**src/rtl/msg_stream_pkg.sv**
```systemverilog
// msg_stream_pkg: ROM image, message tables and FSM state type shared by msg_stream_rom.
package msg_stream_pkg;
    typedef enum logic [1:0] {IDLE, FETCH, SEND} state_t;

    localparam int ROM_DEPTH = 64;
    localparam int MAX_MSG   = 8;

    localparam logic [7:0] ROM_IMAGE [ROM_DEPTH] = '{
        8'h00, 8'h45, 8'h4E, 8'h47, 8'h49, 8'h4E, 8'h45, 8'h45,
        8'h52, 8'h49, 8'h4E, 8'h47, 8'h20, 8'h41, 8'h53, 8'h53,
        8'h49, 8'h47, 8'h4E, 8'h4D, 8'h45, 8'h4E, 8'h54, 8'h20,
        8'h53, 8'h54, 8'h55, 8'h44, 8'h45, 8'h4E, 8'h54, 8'h20,
        8'h46, 8'h50, 8'h47, 8'h41, 8'h00, 8'h00, 8'h00, 8'h00,
        8'h00, 8'h00, 8'h00, 8'h00, 8'h00, 8'h00, 8'h00, 8'h00,
        8'h00, 8'h00, 8'h00, 8'h00, 8'h00, 8'h00, 8'h00, 8'h00,
        8'h00, 8'h00, 8'h00, 8'h00, 8'h00, 8'h00, 8'h00, 8'h00
    };

    // Entries past the four real messages are empty so NUM_MSG up to MAX_MSG is legal.
    localparam int MSG_BASE [MAX_MSG] = '{1, 13, 24, 32, 0, 0, 0, 0};
    localparam int MSG_LEN  [MAX_MSG] = '{11, 10, 7, 4, 0, 0, 0, 0};

    function automatic logic [7:0] rom_word(input int a);
        return (a >= 0 && a < ROM_DEPTH) ? ROM_IMAGE[a[5:0]] : 8'h00;
    endfunction

    function automatic int msg_base(input int s);
        return (s >= 0 && s < MAX_MSG) ? MSG_BASE[s[2:0]] : 0;
    endfunction

    function automatic int msg_len(input int s);
        return (s >= 0 && s < MAX_MSG) ? MSG_LEN[s[2:0]] : 0;
    endfunction
endpackage

```
**src/rtl/msg_char_rom.sv**
```systemverilog
// msg_char_rom: synchronous-read character ROM holding ROM_IMAGE.
module msg_char_rom
    import msg_stream_pkg::*;
#(
    parameter int DATA_W = 8,
    parameter int ADDR_W = 6
) (
    input  logic              clk,
    input  logic [ADDR_W-1:0] addr,
    output logic [DATA_W-1:0] data
);
    always_ff @(posedge clk)
        data <= DATA_W'(rom_word(int'(addr)));
endmodule

```
**src/rtl/msg_stream_rom.sv**
```systemverilog
// msg_stream_rom: streams a selected ROM message one character per beat over valid/ready,
// with looping, abort, and done/err status pulses.
module msg_stream_rom
    import msg_stream_pkg::*;
#(
    parameter int DATA_W  = 8,
    parameter int ADDR_W  = 6,
    parameter int NUM_MSG = 4,
    parameter int SEL_W   = (NUM_MSG > 1) ? $clog2(NUM_MSG) : 1
) (
    input  logic              clk,
    input  logic              rst_n,
    input  logic              start,
    input  logic [SEL_W-1:0]  msg_sel,
    input  logic              loop_en,
    input  logic              abort,
    output logic [DATA_W-1:0] out_data,
    output logic              out_valid,
    input  logic              out_ready,
    output logic              out_last,
    output logic              busy,
    output logic              done,
    output logic              err
);
    state_t            state, state_n;
    logic [ADDR_W-1:0] base, base_n, addr;
    logic [ADDR_W:0]   len, len_n, idx, idx_n;
    logic              done_n, err_n, last;
    logic [DATA_W-1:0] rom_q;
    int                sel_i, tbl_len;

    assign sel_i   = int'(msg_sel);
    assign tbl_len = msg_len(sel_i);
    assign addr    = base + idx[ADDR_W-1:0];
    assign last    = idx == len - 1'b1;

    msg_char_rom #(.DATA_W(DATA_W), .ADDR_W(ADDR_W)) u_rom (
        .clk  (clk),
        .addr (addr),
        .data (rom_q)
    );

    always_comb begin
        state_n = state;
        base_n  = base;
        len_n   = len;
        idx_n   = idx;
        done_n  = 1'b0;
        err_n   = 1'b0;
        case (state)
            IDLE: if (start) begin
                if (sel_i >= NUM_MSG) err_n = 1'b1;
                else if (tbl_len == 0) done_n = 1'b1;
                else begin
                    base_n  = ADDR_W'(msg_base(sel_i));
                    len_n   = (ADDR_W+1)'(tbl_len);
                    idx_n   = '0;
                    state_n = FETCH;
                end
            end
            FETCH: state_n = abort ? IDLE : SEND;
            SEND: if (abort) state_n = IDLE;
            else if (out_ready) begin
                idx_n   = last ? '0 : idx + 1'b1;
                state_n = (last && !loop_en) ? IDLE : FETCH;
                done_n  = last && !loop_en;
            end
            default: state_n = IDLE;
        endcase
    end

    always_ff @(posedge clk or negedge rst_n) begin
        if (!rst_n) begin
            state <= IDLE;
            base  <= '0;
            len   <= '0;
            idx   <= '0;
            done  <= 1'b0;
            err   <= 1'b0;
        end else begin
            state <= state_n;
            base  <= base_n;
            len   <= len_n;
            idx   <= idx_n;
            done  <= done_n;
            err   <= err_n;
        end
    end

    // ROM data has no reset, so the character bus is forced to zero outside SEND.
    assign out_valid = state == SEND;
    assign out_last  = out_valid && last;
    assign out_data  = out_valid ? rom_q : '0;
    assign busy      = state != IDLE;
endmodule
```
**config.mk**
```make
export PLATFORM = ihp-sg13g2
export DESIGN_NAME = msg_stream_rom
export DESIGN_NICKNAME = d
export VERILOG_FILES = /design/src/rtl/msg_stream_pkg.sv /design/src/rtl/msg_char_rom.sv /design/src/rtl/msg_stream_rom.sv
export SDC_FILE = /design/constraint.sdc
export NUM_CORES = 1
export LEC_CHECK = 0
export ABC_CLOCK_PERIOD_IN_PS = 2000
export BUFFER_PORTS_ARGS = -buffer_cell sg13g2_buf_4
export CAP_MARGIN = 25
export CORE_UTILIZATION = 55
export CTS_CLUSTER_SIZE = 6
export DETAILED_ROUTE_END_ITERATION = 10
export PLACE_DENSITY = 0.75
export SLEW_MARGIN = 25
export SYNTH_ARGS = -nofsm -noshare
export SYNTH_HDL_FRONTEND = slang
export SYNTH_SLANG_ARGS = --single-unit
```
**constraint.sdc**
```tcl
create_clock -name clk -period 2 [get_ports clk]
set_clock_uncertainty 0.15 [all_clocks]
set_input_delay 0.1 -clock clk [delete_from_list [all_inputs] [get_ports clk]]
set_output_delay 0.1 -clock clk [all_outputs]
set_load 0.01 [all_outputs]
```
==> impl_metrics.yaml, run 1 <==
status:
  outcome: "completed"
floorplan:
  core_um2: 6990
  die_h_um: 120
  die_x_extent_um: 120
  floorplan.initialDensity_pct: 56.4
  tapcell.inserted: 0
  std_cell_rows: 22
  die_area_um2: 14300
  pin_count: 21
power_and_ir_drop:
  power_density_of_the_placed_cells_nw_per_um2: 518
  vdd.ir_drop.worst_uv: 4630
  static-leakage-power_nw: 175
synthesis:
  yosys_reg_bits: 25
  ys_types: 32
  ys_warn_count: 1
  synth_seq_area_share_pct: 31.1
  avgSynthCellArea_um2: 13.0
  netlist_instances: 304
  synth_ff_type: "sg13g2_dfrbpq_1"
  syn_area_um2: 3940
clock_network:
  cts.sinks: 25
  root_buffer: "sg13g2_buf_4"
  tritoncts.num_buffers: 5
  cts_tree: "built"
  cts_buffer_depth: 2
  clk-insertion-delay-late_ns: 0.19
  clkSlewWorstSetupHoldPaths_ns: 0.05
  htreeDepth: 2
cells_and_area:
  post_route_cells_drive_above_1_share_pct: 7.82
  layout.nets: 365
  antenna_cells_inserted: 0
  mostFrequentLayoutCells: "36 x sg13g2_o21ai_1, 32 x sg13g2_buf_1, 29 x sg13g2_nand2_1, 28 x sg13g2_nor2_1, 25 x sg13g2_dfrbpq_1"
  fillers: 380
  commonest_non_fill_non_tap_cell_in_the_layout: "sg13g2_o21ai_1"
  syn2layout_area_growth_pct: 14.9
worst_setup_path:
  reg2reg_from: "idx[2]$_DFFE_PN0P_"
  critical_path.endpoint_type: "register"
  timing.critical_path.arrival_ns: 1.75
  crit-reg2reg-capture: "done$_DFF_PN0_"
  highest_fanout_seen_on_the_critical_path: 7
  worstSetupStartpointType: "register"
  timing.setup.critical_path_class: "reg -> reg"
  cp-endpoint: "done$_DFF_PN0_"
  timing.reg2reg.setup_slack_ns: 0.18
  crit_start: "idx[2]$_DFFE_PN0P_"
  ff2ff_path_depth: 9
  critical_path_required_ns: 1.93
placement:
  place_hpwl_mm: 6.15
  portBuffers: 18
  post-place-ws_ns: 0.187
  gp_routability_congestion: 0.522
routing:
  drtAntennaViolNets: 0
  via_per_inst: 6.30
  wl_per_cell_um: 21.8
  drt_iter0_drc: 206
  drc_errors_left: 0
  drt-pass1-iter-count: 4
  detail_route.wirelength_mm: 7.82
  dr_vias: 2256
global_routing:
  grt_pass1_vias: 2212
  grt.overflow.total: 0
  number_of_antenna_violations_at_the_first_check_in_global_routing: 0
  grt_max_degree: 9
  grt_first_pass_wirelength_mm: 13.1
  globalRouteTotalUtil_pct: 7.86
hold_path:
  min_path_cells: 4
  holdCritPathClass: "in -> reg"
timing:
  hold_viol_final: 0
  post-route-period-util_pct: 91.0
  slew_violations: 0
  period_minus_slack_ns: 1.82
  drv_fanout: 0
  setup_viol_count_final: 0
  grt_setup_unrepaired: "no"
  final.setup.worst_slack_ns: 0.180
  slew_headroom_pct: 83.5
  clock.fmax_mhz: 550
  worst_margin_slew_ns: 0.414
  final.setup.tns_ns: 0
run:
  maxCapViolations: 0
per-layer routing:
metal   up-vias  track usage (%)  routed length, µm
Metal1     1172                -                  -
Metal2      980             20.4               3940
Metal3      104             11.5               3280
Metal4        0            0.668                590
Metal5        -                0                  0
worst min-delay path by stage:
stage	from	end	slack (ns)
after global placement	abort	state[1]$_DFFE_PN0P_	0.08
after global routing	start	idx[5]$_DFFE_PN0P_	0.11
after detailed placement	abort	state[1]$_DFFE_PN0P_	0.09
after CTS	start	idx[5]$_DFFE_PN0P_	0.07
final	start	idx[5]$_DFFE_PN0P_	0.08
after floorplan	abort	state[1]$_DFFE_PN0P_	0.003
per-stage QoR:
| step | total power, mW | std cells | area, µm² | hold slack [ns] | utilization (%) |
|---|---|---|---|---|---|
| finish | 2.34 | 358 | 4530 | 0.0763 | 64.8 |
| global route | 2.52 | 358 | 4530 | 0.112 | 64.8 |
| CTS | 2.32 | 354 | 4500 | 0.0656 | 64.4 |
| detailed placement | 2.10 | 337 | 4260 | 0.0852 | 61.0 |
| global placement | 2.09 | 337 | 4260 | 0.0843 | 61.0 |
| floorplan | 1.81 | 311 | 3990 | 0.00272 | - |
cell usage after synthesis (2+ instances only):
library cell     instances  area share, %
sg13g2_nor4_1            5            1.4
sg13g2_or2_1             2           0.46
sg13g2_nor2_1           28            5.2
sg13g2_buf_8             2            1.2
sg13g2_o21ai_1          36            8.3
sg13g2_and2_1           13            3.0
sg13g2_nand2_1          29            5.3
sg13g2_a21o_1            4            1.3
sg13g2_nand3_1          15            3.5
sg13g2_a22oi_1           5            1.4
sg13g2_a21oi_1          16            3.7
sg13g2_nand4_1          10            2.8
sg13g2_dfrbpq_1         25             31
sg13g2_nor2_2            3           0.83
sg13g2_xor2_1            9            3.3
sg13g2_nand2b_1          7            1.6
sg13g2_nand3b_1          3           0.97
sg13g2_nor2b_1           3           0.69
sg13g2_buf_1            15            2.8
sg13g2_nor3_1           18            4.1
sg13g2_inv_1            14            1.9
sg13g2_xnor2_1          21            7.7
sg13g2_mux2_1            4            1.8
sg13g2_buf_4             2           0.74
sg13g2_a221oi_1          8            2.9
cell families (layout without fill, tap and decap cells):
logic type	count (synthesis)	in the layout	synth area share [%]
muxes	4	4	1.84
xor gates and xnor gates	30	30	11.1
AOI/OAI and AO/OA	70	70	18.0
other	2	9	0.368
and+or+nand+nor	139	139	30.8
DFF	25	25	31.1
buffers and inverters	34	81	6.86
report_power, final:
group          switching [mW]  internal [mW]  total (mW)
registers              0.0711          0.872       0.943
clock network           0.102         0.0968       0.199
logic                   0.730          0.474        1.20
total                   0.902           1.44        2.34
repair_timing:
item	in CTS	in global routing
setup endpoints to repair	0	5
setup buffers	0	4
gates resized for setup	0	0
hold buffers	9	0
endpoints found under the hold margin	11	0
worst max-delay path, stage by stage (launching register included):
cell and delay (ns):
sg13g2_dfrbpq_1 0.27, sg13g2_buf_1 0.15, sg13g2_xnor2_1 0.12, sg13g2_mux2_1 0.15
sg13g2_nand2b_1 0.06, sg13g2_o21ai_1 0.09, sg13g2_nand3_1 0.12, sg13g2_buf_1 0.12
sg13g2_nor3_1 0.09, sg13g2_dlygate4sd3_1 0.38
registers in the layout, indices dropped and copies added, names as in the netlist:
register    flops
base            5
done            1
u_rom.data      7
state           2
len             3
idx             7
cell type report:
cell class	count	area [µm²]	area share, %
multi-input cells	243	2430	53.7
repair buffers	59	640	14.1
clock buffers	5	72.6	1.60
flip-flops and latches	25	1220	27.1
inverters	14	76.2	1.68
tie cells	9	65.3	1.44
clock inverters	3	16.3	0.361
Power figures use the tool's default switching activity.
==> inputs of run 2 (changes only) <==
--- a/config.mk
+++ b/config.mk
@@ -11,7 +11,7 @@
 export CORE_UTILIZATION = 55
 export CTS_CLUSTER_SIZE = 6
 export DETAILED_ROUTE_END_ITERATION = 10
-export PLACE_DENSITY = 0.75
+export PLACE_DENSITY_LB_ADDON = 0.1
 export SLEW_MARGIN = 25
 export SYNTH_ARGS = -nofsm -noshare
 export SYNTH_HDL_FRONTEND = slang
==> run 2 against run 1 <==
Compared with the run above:
- via count up 1.6%
- global-route usage unchanged
- sequential power fell by 0.5%
- non-clock buffer count rose by 7
- combinational power about the same
- first-iteration DRC count is 4.4% higher
- worst setup slack got worse by 0.044 ns
- count of clock-buffer cells in the layout unchanged
- register-to-register slack lost 0.04 ns
- sequential share of layout area decreased by 0.30 points
- critical endpoint is now state[0]$_DFFE_PN0P_
==> impl_metrics.yaml, run 2 (synthesis gave the netlist of run 1 again) <==
cells_and_area:
  combined_area_of_the_multi_input_logic_cells_um2: 2430
  fillers: 376
  layout.nets: 372
  commonest_non_fill_non_tap_cell_in_the_layout: "sg13g2_buf_1"
  post_route_cells_drive_above_1_share_pct: 7.67
  seq_cell_area_um2: 1220
  post-route-cell-area_um2: 4580
  post-route-util_pct: 65.5
  reg_top3: "idx (7), u_rom.data (7), base (5)"
  syn2layout_area_growth_pct: 16.2
  mostFrequentLayoutCells: "39 x sg13g2_buf_1, 36 x sg13g2_o21ai_1, 29 x sg13g2_nand2_1, 28 x sg13g2_nor2_1, 25 x sg13g2_dfrbpq_1"
  antenna_cells_inserted: 0
floorplan:
  die_x_extent_um: 120
  core_um2: 6990
  std_cell_rows: 22
  die_area_um2: 14300
  floorplan.initialDensity_pct: 56.4
  pin_count: 21
  tapcell.inserted: 0
  die_h_um: 120
global_routing:
  globalRouteTotalUtil_pct: 7.86
  grt_max_degree: 9
  grt_first_pass_wirelength_mm: 13.0
  grt_pass1_vias: 2236
  grt.overflow.total: 0
  number_of_antenna_violations_at_the_first_check_in_global_routing: 0
worst_setup_path:
  timing.reg2reg.setup_slack_ns: 0.14
  timing.critical_path.slowest_cell_delay_ns: 0.39
  crit-reg2reg-capture: "state[0]$_DFFE_PN0P_"
  worstSetupStartpointType: "register"
  crit_path_cell_trace: "buf_1 > xnor2_1 > mux2_1 > nand2b_1 > o21ai_1 > nand3_1 > o21ai_1 > a22oi_1 > dlygate4sd3_1"
  critical_path_required_ns: 1.93
  critical-path-top-cell-by-count: "sg13g2_o21ai_1"
  slowest_stage: "sg13g2_dlygate4sd3_1"
  ff2ff_path_depth: 9
  path_delay_family: "buffers and inverters"
  critical_path.endpoint_type: "register"
  timing.critical_path.arrival_ns: 1.79
  reg2reg_from: "idx[2]$_DFFE_PN0P_"
  highest_fanout_seen_on_the_critical_path: 8
  critPathBufInv: 2
  timing.setup.critical_path_class: "reg -> reg"
power_and_ir_drop:
  power_density_of_the_placed_cells_nw_per_um2: 520
  internal_dissipation_mw: 1.45
  static-leakage-power_nw: 171
  vdd.ir_drop.worst_uv: 3580
  report.power.total_mw: 2.38
  clock_network_power_share_pct: 8.8
  p_sw_mw: 0.928
  seq_power_share_pct: 39.4
  power_frac_comb_pct: 51.8
  power_switching_share_pct: 39.0
clock_network:
  htreeDepth: 2
  clkSlewWorstSetupHoldPaths_ns: 0.05
  root_buffer: "sg13g2_buf_4"
  clk-insertion-delay-late_ns: 0.19
  cts_tree: "built"
  cts_buffer_depth: 2
  post_cts.resized_instances: 0
  tritoncts.num_buffers: 5
  cts.sinks: 25
hold_path:
  worstHoldStart: "start"
  holdCritPathClass: "in -> reg"
  worst_hold_path.endpoint: "idx[5]$_DFFE_PN0P_"
  min_path_cells: 4
timing:
  period_minus_slack_ns: 1.86
  final.setup.tns_ns: 0
  slew_headroom_pct: 86.3
  grt_setup_unrepaired: "no"
  final.setup.worst_slack_ns: 0.136
  drv_fanout: 0
  setup_viol_count_final: 0
  worst_margin_slew_ns: 0.343
  clock.fmax_mhz: 537
  hold_viol_final: 0
  post-route-period-util_pct: 93.2
  slew_violations: 0
routing:
  detail_route.wirelength_mm: 7.95
  drtAntennaViolNets: 0
  drt-pass1-iter-count: 4
  dr_vias: 2292
  drt_iter0_drc: 215
  via_per_inst: 6.28
  drc_errors_left: 0
  wl_per_cell_um: 21.8
placement:
  post-place-ws_ns: 0.253
  dpl_cell_area_um2: 4320
  place_hpwl_mm: 6.20
  gp_routability_congestion: 0.521
  portBuffers: 18
run:
  maxCapViolations: 0
status:
  outcome: "completed"
-- run 2: how the worst max path moves through the flow --
stage | cells past startpoint | slack [ns] | start | end
floorplan | 8 | 0.50 | base[0]$_DFFE_PN0P_ | u_rom.data[1]$_DFF_P_
global placement | 8 | 0.29 | base[2]$_DFFE_PN0P_ | u_rom.data[1]$_DFF_P_
detailed placement | 8 | 0.25 | base[2]$_DFFE_PN0P_ | u_rom.data[1]$_DFF_P_
CTS | 9 | 0.13 | idx[2]$_DFFE_PN0P_ | state[0]$_DFFE_PN0P_
global route | 9 | 0.02 | idx[2]$_DFFE_PN0P_ | done$_DFF_PN0_
finish | 9 | 0.14 | idx[2]$_DFFE_PN0P_ | state[0]$_DFFE_PN0P_
-- run 2: repair_timing --
action | 4_1_cts | 5_1_grt
hold buffers | 9 | 0
hold endpoints to repair | 12 | 0
setup endpoints to repair | 0 | 1
setup buffers | 0 | 3
-- run 2: through the flow --
step | hold WS, ns | instances
2_1_floorplan | 0.00272 | 311
3_3_place_gp | 0.0874 | 345
3_5_place_dp | 0.0847 | 345
4_1_cts | 0.0461 | 362
5_1_grt | 0.0730 | 365
6_report | 0.0629 | 365
-- run 2: area by class of cell --
cell class / instances / share of cell area (%)
Clock inverter: 3 / 0.357
Timing Repair Buffer: 66 / 15.1
Sequential cell: 25 / 26.8
Multi-Input combinational cell: 243 / 53.1
Tie cell: 9 / 1.43
Clock buffer: 5 / 1.59
Inverter: 14 / 1.66
-- run 2: layer usage --
layer   global-route usage [%]  wire length [µm]  vias to the layer above
Metal1                       -                 -                     1184
Metal2                    20.3              4030                     1042
Metal3                    12.1              3480                       66
Metal4                       0               439                        0
Metal5                       0                 0                        -
-- run 2: worst register-to-register path, stage by stage, from the launching register on --
cell and delay, ns:
sg13g2_dfrbpq_1 0.28, sg13g2_buf_1 0.16, sg13g2_xnor2_1 0.15, sg13g2_mux2_1 0.13
sg13g2_nand2b_1 0.06, sg13g2_o21ai_1 0.09, sg13g2_nand3_1 0.16, sg13g2_o21ai_1 0.12
sg13g2_a22oi_1 0.07, sg13g2_dlygate4sd3_1 0.39
-- run 2: power groups by stage --
stage	combinational, mW	sequential (mW)	clock, mW
after global routing	1.37	0.950	0.236
after global placement	1.17	0.946	0
after floorplan	0.890	0.920	0
after detailed placement	1.18	0.948	0
after CTS	1.20	0.938	0.222
final	1.23	0.938	0.210
==> inputs of run 3 (changes only) <==
--- a/config.mk
+++ b/config.mk
@@ -8,9 +8,11 @@
 export ABC_CLOCK_PERIOD_IN_PS = 2000
 export BUFFER_PORTS_ARGS = -buffer_cell sg13g2_buf_4
 export CAP_MARGIN = 25
+export CORE_MARGIN = 35
 export CORE_UTILIZATION = 55
 export CTS_CLUSTER_SIZE = 6
 export DETAILED_ROUTE_END_ITERATION = 10
+export HOLD_SLACK_MARGIN = 0.12
 export PLACE_DENSITY_LB_ADDON = 0.1
 export SLEW_MARGIN = 25
 export SYNTH_ARGS = -nofsm -noshare
==> run 3 against run 2 <==
Compared with the run above:
- routed wire length is 7.4% higher
- count of clock-buffer cells in the layout stayed put
- first-iteration DRC count is 25% higher
- sequential power hardly changed
- die area is 67% higher
==> impl_metrics.yaml, run 3 (synthesis gave the netlist of run 1 again) <==
routing:
  wl_per_cell_um: 23.6
  detail_route.wirelength_mm: 8.54
  routed_wire_length_on_metal4_um: 439
  dr_vias: 2294
  via_per_inst: 6.34
  drc_errors_left: 0
  wirelength_metal2_mm: 3.94
  drt_iter0_drc: 268
  drt-pass1-iter-count: 5
  wl_metal3_mm: 4.16
  drtAntennaViolNets: 0
timing:
  slew_violations: 0
  grt_setup_unrepaired: "no"
  hold_viol_final: 0
  final.setup.worst_slack_ns: 0.157
  post-route-period-util_pct: 92.1
  setup_viol_count_final: 0
  period_minus_slack_ns: 1.84
  slew_headroom_pct: 83.1
  clock.fmax_mhz: 543
  drv_fanout: 0
  final.setup.tns_ns: 0
  worst_margin_slew_ns: 0.425
clock_network:
  cts_buffer_depth: 2
  cts_tree: "built"
  post_cts.resized_instances: 0
  htreeDepth: 2
  tritoncts.num_buffers: 5
  clkSlewWorstSetupHoldPaths_ns: 0.05
  cts.sinks: 25
  clk-insertion-delay-late_ns: 0.19
  root_buffer: "sg13g2_buf_4"
cells_and_area:
  syn2layout_area_growth_pct: 16.1
  layout.nets: 369
  post-route-util_pct: 68.2
  mostFrequentLayoutCells: "36 x sg13g2_o21ai_1, 34 x sg13g2_buf_1, 29 x sg13g2_nand2_1, 28 x sg13g2_nor2_1, 25 x sg13g2_dfrbpq_1"
  post_route_cells_drive_above_1_share_pct: 7.73
  antenna_cells_inserted: 0
  reg_top3: "idx (7), u_rom.data (7), base (5)"
  commonest_non_fill_non_tap_cell_in_the_layout: "sg13g2_o21ai_1"
worst_setup_path:
  critical_path_required_ns: 1.93
  timing.critical_path.arrival_ns: 1.77
  ff2ff_path_depth: 9
  highest_fanout_seen_on_the_critical_path: 8
  timing.reg2reg.setup_slack_ns: 0.16
  critical_path.endpoint_type: "register"
  reg2reg_from: "idx[2]$_DFFE_PN0P_"
  worstSetupStartpointType: "register"
  crit-reg2reg-capture: "done$_DFF_PN0_"
  timing.setup.critical_path_class: "reg -> reg"
hold_path:
  min_path_cells: 2
  worstHoldStart: "base[5]$_DFFE_PN0P_"
  holdCritPathClass: "reg -> reg"
  worst_hold_path.endpoint: "base[5]$_DFFE_PN0P_"
placement:
  portBuffers: 18
  gp_routability_congestion: 0.494
  place_hpwl_mm: 6.59
  post-place-ws_ns: 0.251
floorplan:
  std_cell_rows: 21
  core_um2: 6710
  tapcell.inserted: 0
  die_h_um: 155
  die_x_extent_um: 155
  die_area_um2: 23900
  pin_count: 21
  floorplan.initialDensity_pct: 58.8
run:
  maxCapViolations: 0
global_routing:
  grt_max_degree: 9
  number_of_antenna_violations_at_the_first_check_in_global_routing: 0
  globalRouteTotalUtil_pct: 4.79
  grt_first_pass_wirelength_mm: 13.8
  grt_pass1_vias: 2287
  grt.overflow.total: 0
power_and_ir_drop:
  static-leakage-power_nw: 159
  power_density_of_the_placed_cells_nw_per_um2: 518
  vdd.ir_drop.worst_uv: 8760
status:
  outcome: "completed"
-- run 3: cell count changes in the layout (fill, tap and decap cells not counted) --
cell                  before  now
sg13g2_buf_1              39   34
sg13g2_dlygate4sd3_1       9   11
-- run 3: worst max-delay path by stage --
stage | start | endpoint | slack (ns) | cells past startpoint
final | idx[2]$_DFFE_PN0P_ | done$_DFF_PN0_ | 0.16 | 9
after global routing | idx[2]$_DFFE_PN0P_ | state[0]$_DFFE_PN0P_ | 0.06 | 9
after CTS | idx[2]$_DFFE_PN0P_ | state[0]$_DFFE_PN0P_ | 0.14 | 9
after detailed placement | base[3]$_DFFE_PN0P_ | u_rom.data[2]$_DFF_P_ | 0.25 | 6
after global placement | base[4]$_DFFE_PN0P_ | u_rom.data[0]$_DFF_P_ | 0.23 | 7
after floorplan | base[0]$_DFFE_PN0P_ | u_rom.data[1]$_DFF_P_ | 0.50 | 8
-- run 3: routing by layer --
layer	vias to the layer above	track usage, %	share of wire [%]
Metal3	85	8.33	49
Metal5	-	0	0
Metal4	0	0	5.1
Metal2	1033	11.1	46
Metal1	1176	-	-
-- run 3: through the flow --
stage | hold WS [ns] | cell area, µm² | power [mW] | std cells
2_1_floorplan | 0.00272 | 3990 | 1.81 | 311
3_3_place_gp | 0.0860 | 4290 | 2.11 | 341
3_5_place_dp | 0.0894 | 4290 | 2.11 | 341
4_1_cts | 0.165 | 4560 | 2.34 | 360
5_1_grt | 0.176 | 4570 | 2.52 | 362
6_report | 0.168 | 4570 | 2.37 | 362
-- run 3: worst max-delay path, stage by stage, from the launching register on --
cell and delay (ns):
sg13g2_dfrbpq_1 0.28, sg13g2_buf_1 0.17, sg13g2_xnor2_1 0.12, sg13g2_mux2_1 0.15
sg13g2_nand2b_1 0.06, sg13g2_o21ai_1 0.08, sg13g2_nand3_1 0.13, sg13g2_buf_1 0.11
sg13g2_nor3_1 0.09, sg13g2_dlygate4sd3_1 0.38
-- run 3: repair_timing --
action,4_1_cts,5_1_grt
setup buffers,0,2
hold endpoints to repair,16,0
endpoints found under the setup margin,0,1
hold buffers,11,0
-- run 3: final cells by class --
cell class,instances,area (µm²)
repair buffers,63,688
clock inverters,3,16.3
tie cells,9,65.3
flip-flops and latches,25,1220
clock buffers,5,72.6
multi-input cells,243,2430
inverters,14,76.2
fillers,336,2130
-- run 3: power breakdown --
group,internal (mW),total (mW),switching [mW]
logic,0.485,1.22,0.739
clock network,0.0970,0.207,0.110
registers,0.871,0.939,0.0675
